$ cat src/rtl/armleo_regfile_reader_if.sv
// Operand-read request/response bundle between the requester and armleo_regfile_reader.
interface armleo_regfile_reader_if #(
  parameter int WIDTH      = 32,
  parameter int DEPTH_LOG2 = 5
);
  logic                  req_valid;
  logic                  req_ready;
  logic [DEPTH_LOG2-1:0] req_rs1_addr;
  logic [DEPTH_LOG2-1:0] req_rs2_addr;
  logic                  rsp_valid;
  logic                  rsp_ready;
  logic [WIDTH-1:0]      rsp_rs1_data;
  logic [WIDTH-1:0]      rsp_rs2_data;

  modport master (
    output req_valid, req_rs1_addr, req_rs2_addr, rsp_ready,
    input  req_ready, rsp_valid, rsp_rs1_data, rsp_rs2_data
  );

  modport slave (
    input  req_valid, req_rs1_addr, req_rs2_addr, rsp_ready,
    output req_ready, rsp_valid, rsp_rs1_data, rsp_rs2_data
  );
endinterface

$ cat src/rtl/armleo_regfile_reader.sv
// Two-operand register file reader with a one-entry response stage and x0 masking.
// Define ARMLEO_REGFILE_READER_BYPASS_EN to forward/snoop regfile writes into pending operands.
module armleo_regfile_reader #(
  parameter int WIDTH      = 32,
  parameter int DEPTH_LOG2 = 5
) (
  input  logic                  clk,
  input  logic                  rst,
  armleo_regfile_reader_if.slave bus,
  output logic                  rs1_read,
  output logic                  rs2_read,
  output logic [DEPTH_LOG2-1:0] rs1_addr,
  output logic [DEPTH_LOG2-1:0] rs2_addr,
  input  logic [WIDTH-1:0]      rs1_rdata,
  input  logic [WIDTH-1:0]      rs2_rdata,
  input  logic                  wr_write,
  input  logic [DEPTH_LOG2-1:0] wr_addr,
  input  logic [WIDTH-1:0]      wr_wdata
);

  typedef enum logic [1:0] {IDLE, DATA, HOLD} state_t;

  state_t state_reg;
  logic   rsp_valid_int;
  logic   accept;

  logic [1:0][DEPTH_LOG2-1:0] req_addr;
  logic [1:0][WIDTH-1:0]      rdata;
  logic [1:0][WIDTH-1:0]      rsp_data;

  // Reset gates the response so no handshake can complete in a reset cycle.
  assign rsp_valid_int = !rst && (state_reg != IDLE);
  assign bus.rsp_valid = rsp_valid_int;
  assign bus.req_ready = !rst && (!rsp_valid_int || bus.rsp_ready);
  assign accept        = bus.req_valid && bus.req_ready;

  assign rs1_read = accept;
  assign rs2_read = accept;
  assign rs1_addr = bus.req_rs1_addr;
  assign rs2_addr = bus.req_rs2_addr;

  assign req_addr[0] = bus.req_rs1_addr;
  assign req_addr[1] = bus.req_rs2_addr;
  assign rdata[0]    = rs1_rdata;
  assign rdata[1]    = rs2_rdata;

  assign bus.rsp_rs1_data = rsp_data[0];
  assign bus.rsp_rs2_data = rsp_data[1];

`ifndef ARMLEO_REGFILE_READER_BYPASS_EN
  logic unused_wr;
  assign unused_wr = ^{wr_write, wr_addr, wr_wdata};
`endif

  genvar gi;
  generate
    for (gi = 0; gi < 2; gi++) begin : g_op
      logic [DEPTH_LOG2-1:0] addr_reg;
      logic [WIDTH-1:0]      hold_reg;
      logic [WIDTH-1:0]      data_cur;

`ifdef ARMLEO_REGFILE_READER_BYPASS_EN
      logic             byp_valid_reg;
      logic [WIDTH-1:0] byp_data_reg;
      logic             req_hit;
      logic             snoop_hit;

      // req_hit forwards a write racing the read; snoop_hit tracks writes after accept.
      assign req_hit   = wr_write && (wr_addr != '0) && (wr_addr == req_addr[gi]);
      assign snoop_hit = wr_write && (wr_addr != '0) && (wr_addr == addr_reg);
      assign data_cur  = (addr_reg == '0) ? '0 :
                         (byp_valid_reg ? byp_data_reg : rdata[gi]);

      always_ff @(posedge clk) begin
        if (rst) begin
          addr_reg      <= '0;
          hold_reg      <= '0;
          byp_valid_reg <= 1'b0;
          byp_data_reg  <= '0;
        end else begin
          if (accept) begin
            addr_reg      <= req_addr[gi];
            byp_valid_reg <= req_hit;
            byp_data_reg  <= wr_wdata;
          end
          if (state_reg == DATA && !bus.rsp_ready)
            hold_reg <= snoop_hit ? wr_wdata : data_cur;
          else if (state_reg == HOLD && snoop_hit)
            hold_reg <= wr_wdata;
        end
      end
`else
      assign data_cur = (addr_reg == '0) ? '0 : rdata[gi];

      always_ff @(posedge clk) begin
        if (rst) begin
          addr_reg <= '0;
          hold_reg <= '0;
        end else begin
          if (accept)
            addr_reg <= req_addr[gi];
          if (state_reg == DATA && !bus.rsp_ready)
            hold_reg <= data_cur;
        end
      end
`endif

      assign rsp_data[gi] = rst                 ? '0       :
                            (state_reg == DATA) ? data_cur :
                            (state_reg == HOLD) ? hold_reg : '0;
    end
  endgenerate

  always_ff @(posedge clk) begin
    if (rst) begin
      state_reg <= IDLE;
    end else if (accept) begin
      state_reg <= DATA;
    end else begin
      case (state_reg)
        IDLE:    state_reg <= IDLE;
        DATA:    state_reg <= bus.rsp_ready ? IDLE : HOLD;
        HOLD:    state_reg <= bus.rsp_ready ? IDLE : HOLD;
        default: state_reg <= IDLE;
      endcase
    end
  end

endmodule

$ cat src/flat_wrapper.sv
// flat-port wrapper written by rule: the top's interface ports become plain ports
module armleo_regfile_reader_flat 
#(
  parameter int WIDTH      = 32,
  parameter int DEPTH_LOG2 = 5
)
  (clk, rst, rs1_read, rs2_read, rs1_addr, rs2_addr, rs1_rdata, rs2_rdata, wr_write, wr_addr, wr_wdata, bus_req_valid, bus_req_rs1_addr, bus_req_rs2_addr, bus_rsp_ready, bus_req_ready, bus_rsp_valid, bus_rsp_rs1_data, bus_rsp_rs2_data);
  armleo_regfile_reader_if #(.WIDTH(WIDTH), .DEPTH_LOG2(DEPTH_LOG2)) bus_i ();
  input  logic clk;
  input  logic rst;
  output logic rs1_read;
  output logic rs2_read;
  output logic [DEPTH_LOG2-1:0] rs1_addr;
  output logic [DEPTH_LOG2-1:0] rs2_addr;
  input  logic [WIDTH-1:0] rs1_rdata;
  input  logic [WIDTH-1:0] rs2_rdata;
  input  logic wr_write;
  input  logic [DEPTH_LOG2-1:0] wr_addr;
  input  logic [WIDTH-1:0] wr_wdata;
  input wire logic [$bits(bus_i.req_valid)-1:0] bus_req_valid;
  input wire logic [$bits(bus_i.req_rs1_addr)-1:0] bus_req_rs1_addr;
  input wire logic [$bits(bus_i.req_rs2_addr)-1:0] bus_req_rs2_addr;
  input wire logic [$bits(bus_i.rsp_ready)-1:0] bus_rsp_ready;
  output wire logic [$bits(bus_i.req_ready)-1:0] bus_req_ready;
  output wire logic [$bits(bus_i.rsp_valid)-1:0] bus_rsp_valid;
  output wire logic [$bits(bus_i.rsp_rs1_data)-1:0] bus_rsp_rs1_data;
  output wire logic [$bits(bus_i.rsp_rs2_data)-1:0] bus_rsp_rs2_data;
  assign bus_i.req_valid = bus_req_valid;
  assign bus_i.req_rs1_addr = bus_req_rs1_addr;
  assign bus_i.req_rs2_addr = bus_req_rs2_addr;
  assign bus_i.rsp_ready = bus_rsp_ready;
  assign bus_req_ready = bus_i.req_ready;
  assign bus_rsp_valid = bus_i.rsp_valid;
  assign bus_rsp_rs1_data = bus_i.rsp_rs1_data;
  assign bus_rsp_rs2_data = bus_i.rsp_rs2_data;
  armleo_regfile_reader #(.WIDTH(WIDTH), .DEPTH_LOG2(DEPTH_LOG2)) u_core (.clk(clk), .rst(rst), .bus(bus_i), .rs1_read(rs1_read), .rs2_read(rs2_read), .rs1_addr(rs1_addr), .rs2_addr(rs2_addr), .rs1_rdata(rs1_rdata), .rs2_rdata(rs2_rdata), .wr_write(wr_write), .wr_addr(wr_addr), .wr_wdata(wr_wdata));
endmodule
$ cat config.mk
export PLATFORM = ihp-sg13g2
export DESIGN_NAME = armleo_regfile_reader_flat
export DESIGN_NICKNAME = d
export VERILOG_FILES = /design/src/rtl/armleo_regfile_reader_if.sv /design/src/rtl/armleo_regfile_reader.sv /design/src/flat_wrapper.sv
export SDC_FILE = /design/constraint.sdc
export NUM_CORES = 1
export LEC_CHECK = 0
export ABC_AREA = 1
export ABC_CLOCK_PERIOD_IN_PS = 1000
export BUFFER_PORTS_ARGS = -buffer_cell sg13g2_buf_2
export CORE_MARGIN = 25
export CORE_UTILIZATION = 50
export CTS_CLUSTER_SIZE = 5
export DETAILED_ROUTE_END_ITERATION = 8
export GPL_TIMING_DRIVEN = 0
export PLACE_DENSITY = 0.85
export SYNTH_ARGS = -nofsm -noshare
export SYNTH_HDL_FRONTEND = slang
export SYNTH_SLANG_ARGS = --single-unit
$ cat constraint.sdc
create_clock -name clk -period 1 [get_ports clk]
set_input_delay 0.25 -clock clk [delete_from_list [all_inputs] [get_ports clk]]
set_output_delay 0.25 -clock clk [all_outputs]
set_load 0.01 [all_outputs]
### Yosys cells after proc, flatten, opt, wreduce, memory -nomap -nowiden

Index checks and enable logic that the tools add are counted.

* latch bits: 0
* logic and storage cells: 33
* flip-flop bits (word level): 76
* memories: 0
* ROM bits: 0
* memory bits (writable): 0
* input bits: 116

* multipliers: 0
* shifts and indexed selects: 0
* bitwise gates (word level): 1
* reduce and logical (&&, ||, !) cells: 13
* muxes and demuxes: 11
* divide/modulo/power cells: 0
* eq/ne operators: 2
* add/subtract/negate cells: 0
* magnitude comparators: 0

Operator list (count)
* 32-bit 2-to-1 mux: 8
* 5-bit zero test: 2
* 1-bit logical AND: 4
* 1-bit zero test: 3
* 3-bit OR reduction: 1
* 2-bit by 1-bit == test with 1-bit output, second input constant: 1
* 2-bit == test, second input constant: 1
* 1-bit 2-to-1 mux: 2
* 2-bit 2-to-1 mux: 1
* 2-bit nonzero test: 1
* 2-bit OR reduction: 1
* 1-bit logical OR: 1
* 1-bit inverter: 1

### Logic depth before layout (Yosys ltp)

Gate-level depths: netlist (run 1).

* depth after elaboration: 7
* mapped depth: 6
* mapped depth without buffers: 6

### Worst setup path before layout (run 1)

OpenSTA, ideal clock, no wires.

* path kind: register to output
* start point: register u_core.state_reg[1]
* end point: output rs2_read
* arrival: 747 ps
* required time: 750 ps
* stages on the path, launching flop included: 7
* path slack: 3 ps
* path through: dfrbpq_1 inv_1 nand2_1 a21oi_2 buf_8 and2_1 buf_1

* cells in the longest elaborated chain, start to end: 6

RTL lines
* start, declared: line armleo_regfile_reader.sv:23 `state_t state_reg;`
* start signal, assigned: line armleo_regfile_reader.sv:122 `DATA: state_reg <= bus.rsp_ready ? IDLE : HOLD;`
* start signal, assigned: line armleo_regfile_reader.sv:123 `HOLD: state_reg <= bus.rsp_ready ? IDLE : HOLD;`
* 2-bit nonzero test: line armleo_regfile_reader.sv:32 `assign rsp_valid_int = !rst && (state_reg != IDLE);`
* 1-bit logical AND: line armleo_regfile_reader.sv:32
* 1-bit zero test: line armleo_regfile_reader.sv:34 `assign bus.req_ready = !rst && (!rsp_valid_int || bus.rsp_ready);`
* 1-bit logical OR: line armleo_regfile_reader.sv:34
* 1-bit logical AND: line armleo_regfile_reader.sv:34
* named net bus_req_ready: line flat_wrapper.sv:24 `output wire logic [$bits(bus_i.req_ready)-1:0] bus_req_ready;`
* 1-bit logical AND: line armleo_regfile_reader.sv:35 `assign accept = bus.req_valid && bus.req_ready;`
* end, declared: line flat_wrapper.sv:12 `output logic rs2_read;`

The timed path passes the listed nets, and every way through them passes these cells.

### Final worst setup path (run 1)

* start point: register u_core.g_op[1].addr_reg[3]
* end point: output bus_rsp_rs2_data[29]

* cells in the longest elaborated chain, start to end: 4

RTL lines
* start, declared: line armleo_regfile_reader.sv:58 `logic [DEPTH_LOG2-1:0] addr_reg;`
* start signal, assigned: line armleo_regfile_reader.sv:101 `addr_reg <= req_addr[gi];`
* 5-bit zero test: line armleo_regfile_reader.sv:93 `assign data_cur = (addr_reg == '0) ? '0 : rdata[gi];`
* 32-bit 2-to-1 mux: line armleo_regfile_reader.sv:93
* 32-bit 2-to-1 mux: line armleo_regfile_reader.sv:109 `(state_reg == DATA) ? data_cur :`
* 32-bit 2-to-1 mux: line armleo_regfile_reader.sv:108 `assign rsp_data[gi] = rst ? '0 :`
* end, declared: line flat_wrapper.sv:27 `output wire logic [$bits(bus_i.rsp_rs2_data)-1:0] bus_rsp_rs2_data;`

Every way passes these cells.

==> impl_metrics.tcl, run 1 <==
set metrics [dict create \
    multiInputGateArea_sq_mm 0.00419 \
    synth_top_area_share_pct 45.4 \
    n_tap_cell 0 \
    worst_pin_slew_ns 0.282 \
    cts_tree "built" \
    ir_drop_uv 14700 \
    row_count 33 \
    max_cap_violations 0 \
    relSlewSlack_pct 88.7 \
    period_share_pct 167 \
    grt.metal2_usage_pct 34.2 \
    syn_avg_cell_area_sq_um 14.0 \
    worstSetupEndpointType "output pin" \
    grt-busiest-layer "Metal2" \
    synth_seq_cells 76 \
    crit_end "bus_rsp_rs2_data[29]" \
    leakage_nw 297 \
    final-seq-area_sq_mm 0.00374 \
    clock_sinks 76 \
    grt_setup_unrepaired "true" \
    vias 6490 \
    metal3_usage_pct 15.9 \
    cp-startpoint "u_core.g_op[1].addr_reg[3]" \
    fillers 364 \
    gp_congestion 0.577 \
    initial_core_util_pct 51.7 \
    clock_path_buffers 2 \
    ant_nets 0 \
    period_minus_slack_ns 1.67 \
    largest_reg_flops 64 \
    startpoint_type "flop" \
    ff2ff_setup_slack_ns -0.30 \
    synth.distinct_cells 19 \
    rr_startpoint "u_core.state_reg[0]" \
    ys_seq_area_share_pct 45.4 \
    r2r-end "u_core.g_op[0].hold_reg[4]" \
    finalNetCount 1056 \
    wl_per_cell_um 38.4 \
    utilization_pct 90.8 \
    area_growth_pct 75.6 \
    htreeDepth 4 \
    diodes 0 \
    p_per_area_mw_per_mm2 605 \
    antenna_found_initial 0 \
    clock_latency_ns 0.35 \
    setup_ws_ns -0.670 \
    io_buffers 154 \
    violations "fanout limit, setup timing" \
    syn_area_sq_mm 0.00820 \
    holdWs_ns 0.0831 \
    synth_ff_type "dfrbpq_1" \
    yosysMostFrequentCell "nand2_1" \
    dr.first_iter.drc_count 618 \
    criticalPathCategory "flop to output pin" \
    die_area_sq_mm 0.0317 \
    setup_viol 132 \
    slew_viol_final 0 \
    routed_wl_um 36200 \
    drc_errors 0 \
    die_w_um 178 \
    clockRootBuffer "buf_4" \
    hp-class "input port to flop" \
    yosysWarnings 1 \
    fin_skew_ns 0.00732 \
    grt_pass1_wl_um 43000 \
    dp_hpwl_um 19000 \
    grt_overflow 0 \
    cts_buffers 17 \
    hold_violations 0 \
    fin_setup_tns_ns -49.81 \
    synth_cells 584 \
    crit_arrival_ns 1.42 \
    die_h_um 178 \
    grt_pass1_vias 5675 \
    ff2ff_path_depth 11 \
    status "complete, but fails checks" \
    synthTopCellsByArea "dfrbpq_1 (45%), a21oi_1 (14%), nand2_1 (13%)" \
    via_per_inst 6.89 \
    grt_usage_pct 12.3 \
    grt.metal4_usage_pct 1.40 \
    yosys.area.top_type "dfrbpq_1" \
    firstDrtPassIters 5 \
    layout-drive-gt1-share_pct 44.8 \
    drv_fanout 1 \
    pin_count 194 \
    synth_commonest_cells "nand2_1 (150), a21oi_1 (129), dfrbpq_1 (76), nand3_1 (76), o21ai_1 (64)" \
    worstPathRequired_ns 0.75 \
    fmax_mhz 599 \
    grt_start_max_net_pins 17 \
    core_area_sq_mm 0.0159 \
    critPathMaxFanout 7 \
    clkTransAtPathRegs_ns 0.04 \
]
## per-stage QoR
stage               instance area, sq um  power [W]  setup WS (ns)  std cells
floorplan                           8740    0.00495        0.00303        659
global placement                   10100    0.00529         -0.161        813
detailed placement                 10600    0.00541         -0.568        872
CTS                                13400    0.00820         -0.522        930
global route                       14400    0.00890         -0.732        942
finish                             14400    0.00871         -0.670        942
## how the worst min path moves through the flow
stage,slack (ns),end,from,cells after the start
global route,0.06,u_core.state_reg[1],bus_rsp_ready,2
detailed placement,0.28,u_core.g_op[1].addr_reg[1],u_core.g_op[1].addr_reg[1],2
floorplan,0.27,u_core.g_op[0].addr_reg[3],u_core.g_op[0].addr_reg[3],2
global placement,0.28,u_core.g_op[0].addr_reg[2],u_core.g_op[0].addr_reg[2],2
finish,0.08,u_core.state_reg[1],bus_rsp_ready,2
CTS,0.06,u_core.state_reg[1],bus_rsp_ready,2
## cell usage in the layout, fill, tap and decap left out, drive strengths merged
cell / netlist / final
buf: 69 / 348
inv: 6 / 10
nor3: 2 / 2
a21oi: 131 / 131
and2: 2 / 2
nand2: 150 / 150
o21ai: 64 / 64
dfrbpq: 76 / 76
nand3: 76 / 76
tiehi: 1 / 76
nor2: 7 / 7
## where the power goes
group | total [W] | switching (W) | internal, W
Clock | 0.00215 | 0.000928 | 0.00122
Combinational | 0.00217 | 0.000998 | 0.00117
Sequential | 0.00439 | 0.0000811 | 0.00431
Total | 0.00871 | 0.00201 | 0.00670
## worst max-delay path, cell delays in order (launching register included)
cell and delay (ns):
dfrbpq_1 0.20, inv_1 0.05, nand3_1 0.06, buf_4 0.11
buf_16 0.09, buf_16 0.07, buf_16 0.07, nand3_1 0.20
a21oi_2 0.12, buf_2 0.10
## routing by layer
metal,up-vias,routed length [um]
Metal2,3170,17300
Metal4,16,5460
Metal1,2692,-
Metal5,-,61
Metal3,612,13400
## final cells by class
cell class,count,share of cell area (%)
inverters,6,0.290
tie cells,76,3.83
clock buffers,17,2.72
plain buffers,63,9.16
clock inverters,4,0.151
repair buffers,268,28.8
flip-flops and latches,76,25.9
multi-input cells,432,29.1
## logic make-up after synthesis
group           synth area share [%]
buf+inv                         9.87
flops                           45.4
compound gates                  21.7
other cells                   0.0885
simple gates                    22.9
## repair_timing
| action | CTS | global route |
|---|---|---|
| setup buffers | 52 | 23 |
| gates resized for setup | 241 | 135 |
| endpoints found under the setup margin | 133 | 139 |
| hold buffers | 0 | 0 |
| pin swaps | 86 | 79 |
Power figures use the tool's default switching activity.
==> inputs of run 2 (changes only) <==
--- a/config.mk
+++ b/config.mk
@@ -8,6 +8,7 @@
 export ABC_AREA = 1
 export ABC_CLOCK_PERIOD_IN_PS = 1000
 export BUFFER_PORTS_ARGS = -buffer_cell sg13g2_buf_2
+export CORE_ASPECT_RATIO = 1.5
 export CORE_MARGIN = 25
 export CORE_UTILIZATION = 50
 export CTS_CLUSTER_SIZE = 5
==> run 2 against run 1 <==
- the flow still finishes with violations (fanout limit, setup timing)
- clock power up 61%
- design area down 2.5%
- sequential cell count unchanged
- critical endpoint is now bus_rsp_rs2_data[12]
- largest power group unchanged
- highest routed layer unchanged
==> impl_metrics.tcl, run 2 (same netlist as run 1, synthesis figures left out) <==
set metrics [dict create \
    ant_nets 0 \
    via_per_inst 6.50 \
    period_share_pct 152 \
    cts_tree "built" \
    criticalPathCategory "flop to output pin" \
    grt_pass1_wl_um 41400 \
    n_tap_cell 0 \
    largest_reg_flops 64 \
    combPwrFrac_pct 20.3 \
    firstDrtPassIters 4 \
    hold_violations 0 \
    path_cells "inv_4, nor2_2, buf_8, buf_16, buf_16, buf_16, nand3_1, a21oi_2, buf_2" \
    fillers 467 \
    area_growth_pct 71.3 \
    vias 6108 \
    dpl.cell_count 872 \
    hp-class "input port to flop" \
    p_per_area_mw_per_mm2 702 \
    drv_fanout 1 \
    row_count 41 \
    cpMostUsedCell "buf_16" \
    metal2Wirelength_um 16200 \
    slowest_delay_ns 0.20 \
    relSlewSlack_pct 90.3 \
    critPathMaxFanout 8 \
    clock_path_buffers 2 \
    diodes 0 \
    ir_drop_uv 14500 \
    fin_skew_ns 0.00737 \
    dp_hpwl_um 20000 \
    final_cell_mix "buf_2 (178), nand2_1 (142), a21oi_1 (108)" \
    fmax_mhz 657 \
    die_h_um 207 \
    routed_wl_um 31500 \
    p_clk_share_pct 35.2 \
    worst_pin_slew_ns 0.242 \
    core_area_sq_mm 0.0161 \
    swShare_pct 20.5 \
    worstSetupEndpointType "output pin" \
    p_int_w 0.00783 \
    seqPwrFrac_pct 44.5 \
    final_cells 939 \
    status "complete, but fails checks" \
    grt_start_max_net_pins 17 \
    initial_core_util_pct 51.0 \
    grt_usage_pct 11.9 \
    gp_congestion 0.621 \
    antenna_found_initial 0 \
    setup_viol 136 \
    p_sw_w 0.00203 \
    cp_slowest_cell "dfrbpq_2" \
    grt_overflow 0 \
    crit_arrival_ns 1.27 \
    violations "fanout limit, setup timing" \
    setup_ws_ns -0.522 \
    slew_viol_final 0 \
    finalNetCount 1053 \
    clock_latency_ns 0.30 \
    grt_pass1_vias 5484 \
    cts_buffers 17 \
    layout_commonest_cell "buf_2" \
    leakage_nw 311 \
    grt_setup_unrepaired "true" \
    layout-drive-gt1-share_pct 36.0 \
    clock_sinks 76 \
    pin_count 194 \
    die_area_sq_mm 0.0320 \
    worstPathRequired_ns 0.75 \
    wl_per_cell_um 33.6 \
    dr.first_iter.drc_count 513 \
    fin_total_pwr_w 0.00986 \
    clockRootBuffer "buf_8" \
    metal4_length_um 3560 \
    clkTransAtPathRegs_ns 0.03 \
    startpoint_type "flop" \
    io_buffers 154 \
    drc_errors 0 \
    wl_metal3_um 11700 \
    max_cap_violations 0 \
    fin_setup_tns_ns -35.00 \
    die_w_um 155 \
    period_minus_slack_ns 1.52 \
    htreeDepth 4 \
    pre_cts_slack_ns -0.598 \
]
-- run 2: cell type report --
| class | instances | area (sq um) | share of cell area [%] |
|---|---|---|---|
| plain buffers | 64 | 1250 | 8.93 |
| repair buffers | 264 | 3870 | 27.6 |
| clock buffers | 17 | 749 | 5.34 |
| clock inverters | 4 | 21.8 | 0.155 |
| multi-input cells | 432 | 3810 | 27.2 |
| flip-flops and latches | 76 | 3730 | 26.6 |
| inverters | 6 | 47.2 | 0.336 |
| tie cells | 76 | 552 | 3.93 |
-- run 2: repair_timing --
action                                  4_1_cts  5_1_grt
endpoints found under the setup margin      138      142
resized for setup                           202       73
pin swaps                                    61       70
hold buffers                                  0        0
setup buffers                                38       25
gates cloned                                  0        0
endpoints found under the hold margin         0        0
-- run 2: metal layers --
layer	share of wire, %	vias up	global-route usage, %
Metal1	-	2690	-
Metal4	11	8	1.50
Metal3	37	481	15.4
Metal5	0.20	-	0
Metal2	52	2929	33.2
-- run 2: path summary, 6_finish.rpt --
check / from / slack (ns) / cells after the start / endpoint
max: u_core.state_reg[0] / -0.52 / 9 / bus_rsp_rs2_data[12]
min: bus_rsp_ready / 0.12 / 2 / u_core.state_reg[1]
max reg2reg: u_core.state_reg[0] / -0.18 / 10 / u_core.g_op[1].hold_reg[31]
min reg2reg: u_core.g_op[1].addr_reg[2] / 0.29 / 2 / u_core.g_op[1].addr_reg[2]
-- run 2: worst max-delay path, delay by kind of cell, from the launching register on --
kind                   cells  cell delay (ns)
AND/OR/NAND/NOR            2             0.21
flip-flops                 1             0.20
AO/OA/AOI/OAI              1             0.10
buffers and inverters      6             0.46
-- run 2: metrics by stage --
step / hold WS [ns] / cell area (sq um) / utilization, %
2_1_floorplan: 0.265 / 8740 / -
3_3_place_gp: 0.275 / 10100 / 63.1
3_5_place_dp: 0.279 / 10600 / 65.8
4_1_cts: 0.108 / 13300 / 82.6
5_1_grt: 0.100 / 14000 / 87.4
6_report: 0.119 / 14000 / 87.4
-- run 2: power groups by stage --
stage / sequential (W) / combinational (W) / clock [W]
2_1_floorplan: 0.00438 / 0.000566 / 0
3_3_place_gp: 0.00440 / 0.000897 / 0
3_5_place_dp: 0.00440 / 0.00103 / 0
4_1_cts: 0.00437 / 0.00160 / 0.00346
5_1_grt: 0.00439 / 0.00210 / 0.00361
6_report: 0.00438 / 0.00200 / 0.00347
==> inputs of run 3 (changes only) <==
--- a/config.mk
+++ b/config.mk
@@ -9,12 +9,13 @@
 export ABC_CLOCK_PERIOD_IN_PS = 1000
 export BUFFER_PORTS_ARGS = -buffer_cell sg13g2_buf_2
 export CORE_ASPECT_RATIO = 1.5
-export CORE_MARGIN = 25
+export CORE_MARGIN = 22
 export CORE_UTILIZATION = 50
 export CTS_CLUSTER_SIZE = 5
 export DETAILED_ROUTE_END_ITERATION = 8
 export GPL_TIMING_DRIVEN = 0
 export PLACE_DENSITY = 0.85
+export SKIP_CTS_REPAIR_TIMING = 1
 export SYNTH_ARGS = -nofsm -noshare
 export SYNTH_HDL_FRONTEND = slang
 export SYNTH_SLANG_ARGS = --single-unit
==> run 3 against run 2 <==
- the flow still finishes with violations (fanout limit, setup timing)
- first-iteration DRC count grew 0.97%
- combinational power fell by 11%
- worst hold slack got worse by 0.010 ns
- critical path type unchanged
==> impl_metrics.tcl, run 3 (same netlist as run 1, synthesis figures left out) <==
set metrics [dict create \
    ant_nets 0 \
    diodes 0 \
    startpoint_type "flop" \
    final_cells 925 \
    core_area_sq_mm 0.0161 \
    crit_arrival_ns 1.28 \
    setup_ws_ns -0.528 \
    ff2ff_path_depth 9 \
    row_count 41 \
    cts_tree "built" \
    grt_usage_pct 10.6 \
    holdWs_ns 0.109 \
    worstSetupEndpointType "output pin" \
    rr_startpoint "u_core.state_reg[0]" \
    cp-startpoint "u_core.state_reg[0]" \
    grt_pass1_vias 4990 \
    cts_buffers 17 \
    clockRootBuffer "buf_8" \
    grt.metal4_usage_pct 0.488 \
    period_share_pct 153 \
    min_delay_path_depth 2 \
    vias 5712 \
    grt-busiest-layer "Metal2" \
    grt_overflow 0 \
    cp_top_family "buffers and inverters" \
    grt_setup_unrepaired "true" \
    period_minus_slack_ns 1.53 \
    cp_slowest_cell "dfrbpq_2" \
    hold_violations 0 \
    dpl.cell_count 872 \
    final_cell_mix "buf_2 (178), nand2_1 (132), a21oi_1 (107)" \
    drc_errors 0 \
    die_w_um 149 \
    largest_reg_flops 64 \
    fmax_mhz 654 \
    criticalPathCategory "flop to output pin" \
    fin_skew_ns 0.00600 \
    routed_wl_um 27300 \
    leakage_nw 316 \
    ir_drop_uv 10900 \
    die_area_sq_mm 0.0298 \
    min_to "u_core.state_reg[1]" \
    slowest_delay_ns 0.20 \
    utilization_pct 83.7 \
    ff2ff_setup_slack_ns -0.15 \
    finalNetCount 1039 \
    clock_path_buffers 2 \
    pin_count 194 \
    firstDrtPassIters 4 \
    drv_fanout 1 \
    hp-class "input port to flop" \
    r2r-end "u_core.g_op[0].hold_reg[30]" \
    relSlewSlack_pct 90.7 \
    grt.metal2_usage_pct 30.7 \
    clock_sinks 76 \
    p_per_area_mw_per_mm2 711 \
    crit_buf_inv 6 \
    path_cells "buf_4, nor2_2, buf_8, buf_16, buf_8, buf_8, nand2_1, a21oi_1, buf_2" \
    clock_latency_ns 0.30 \
    worstPathRequired_ns 0.75 \
    worst_pin_slew_ns 0.234 \
    gp_congestion 0.546 \
    layout-drive-gt1-share_pct 36.2 \
    setup_viol 130 \
    violations "fanout limit, setup timing" \
    n_tap_cell 0 \
    place_area_sq_mm 0.0106 \
    status "complete, but fails checks" \
    wl_per_cell_um 29.6 \
    grt_start_max_net_pins 17 \
    clkTransAtPathRegs_ns 0.03 \
    via_per_inst 6.18 \
    dp_hpwl_um 18700 \
    metal3_usage_pct 13.5 \
    final_area_sq_mm 0.0135 \
    hp-start "bus_rsp_ready" \
    cpMostUsedCell "buf_8" \
    slew_viol_final 0 \
    max_cap_violations 0 \
    area_growth_pct 64.9 \
    critPathMaxFanout 8 \
    layout_commonest_cell "buf_2" \
    grt_pass1_wl_um 34900 \
    initial_core_util_pct 50.8 \
    io_buffers 154 \
    die_h_um 201 \
    pre_cts_slack_ns -0.570 \
    dr.first_iter.drc_count 518 \
    htreeDepth 4 \
    antenna_found_initial 0 \
]
## run 3: cell types whose count changed in the layout (fill, tap and decap cells not counted), moves of 2 or more
cell	previous run	this run
buf_8	51	40
nand2_1	142	132
nand2_2	8	18
buf_16	57	49
buf_1	53	56
dfrbpq_1	71	68
dfrbpq_2	5	8
buf_4	6	8
## run 3: cell type report
| class | instances | area [sq um] |
|---|---|---|
| Clock inverter | 4 | 21.8 |
| Multi-Input combinational cell | 432 | 3860 |
| Inverter | 6 | 45.4 |
| Fill cell | 587 | 2620 |
| Tie cell | 76 | 552 |
| Clock buffer | 17 | 749 |
| Sequential cell | 76 | 3740 |
| Buffer | 66 | 1230 |
| Timing Repair Buffer | 248 | 3330 |
## run 3: stage by stage
step / setup TNS (ns) / power, W
6_report: -35.99 / 0.00961
5_1_grt: -44.64 / 0.00988
4_1_cts: -76.09 / 0.00886
3_5_place_dp: -57.91 / 0.00541
3_3_place_gp: -6.82 / 0.00529
2_1_floorplan: 0 / 0.00495
## run 3: worst max-delay path by stage
stage,end,cells after the start
floorplan,rs2_read,5
finish,bus_rsp_rs1_data[12],9
global route,bus_rsp_rs1_data[26],8
detailed placement,bus_rsp_rs1_data[20],9
global placement,bus_rsp_rs1_data[1],5
CTS,bus_rsp_rs1_data[20],9
## run 3: power by group
group          internal, W  switching [W]
registers          0.00432      0.0000649
clock network      0.00240        0.00105
logic             0.000979       0.000803
## run 3: layer usage
metal,share of wire [%],wire [um]
Metal5,0.22,60
Metal2,55,15100
Metal3,35,9680
Metal4,9.2,2500
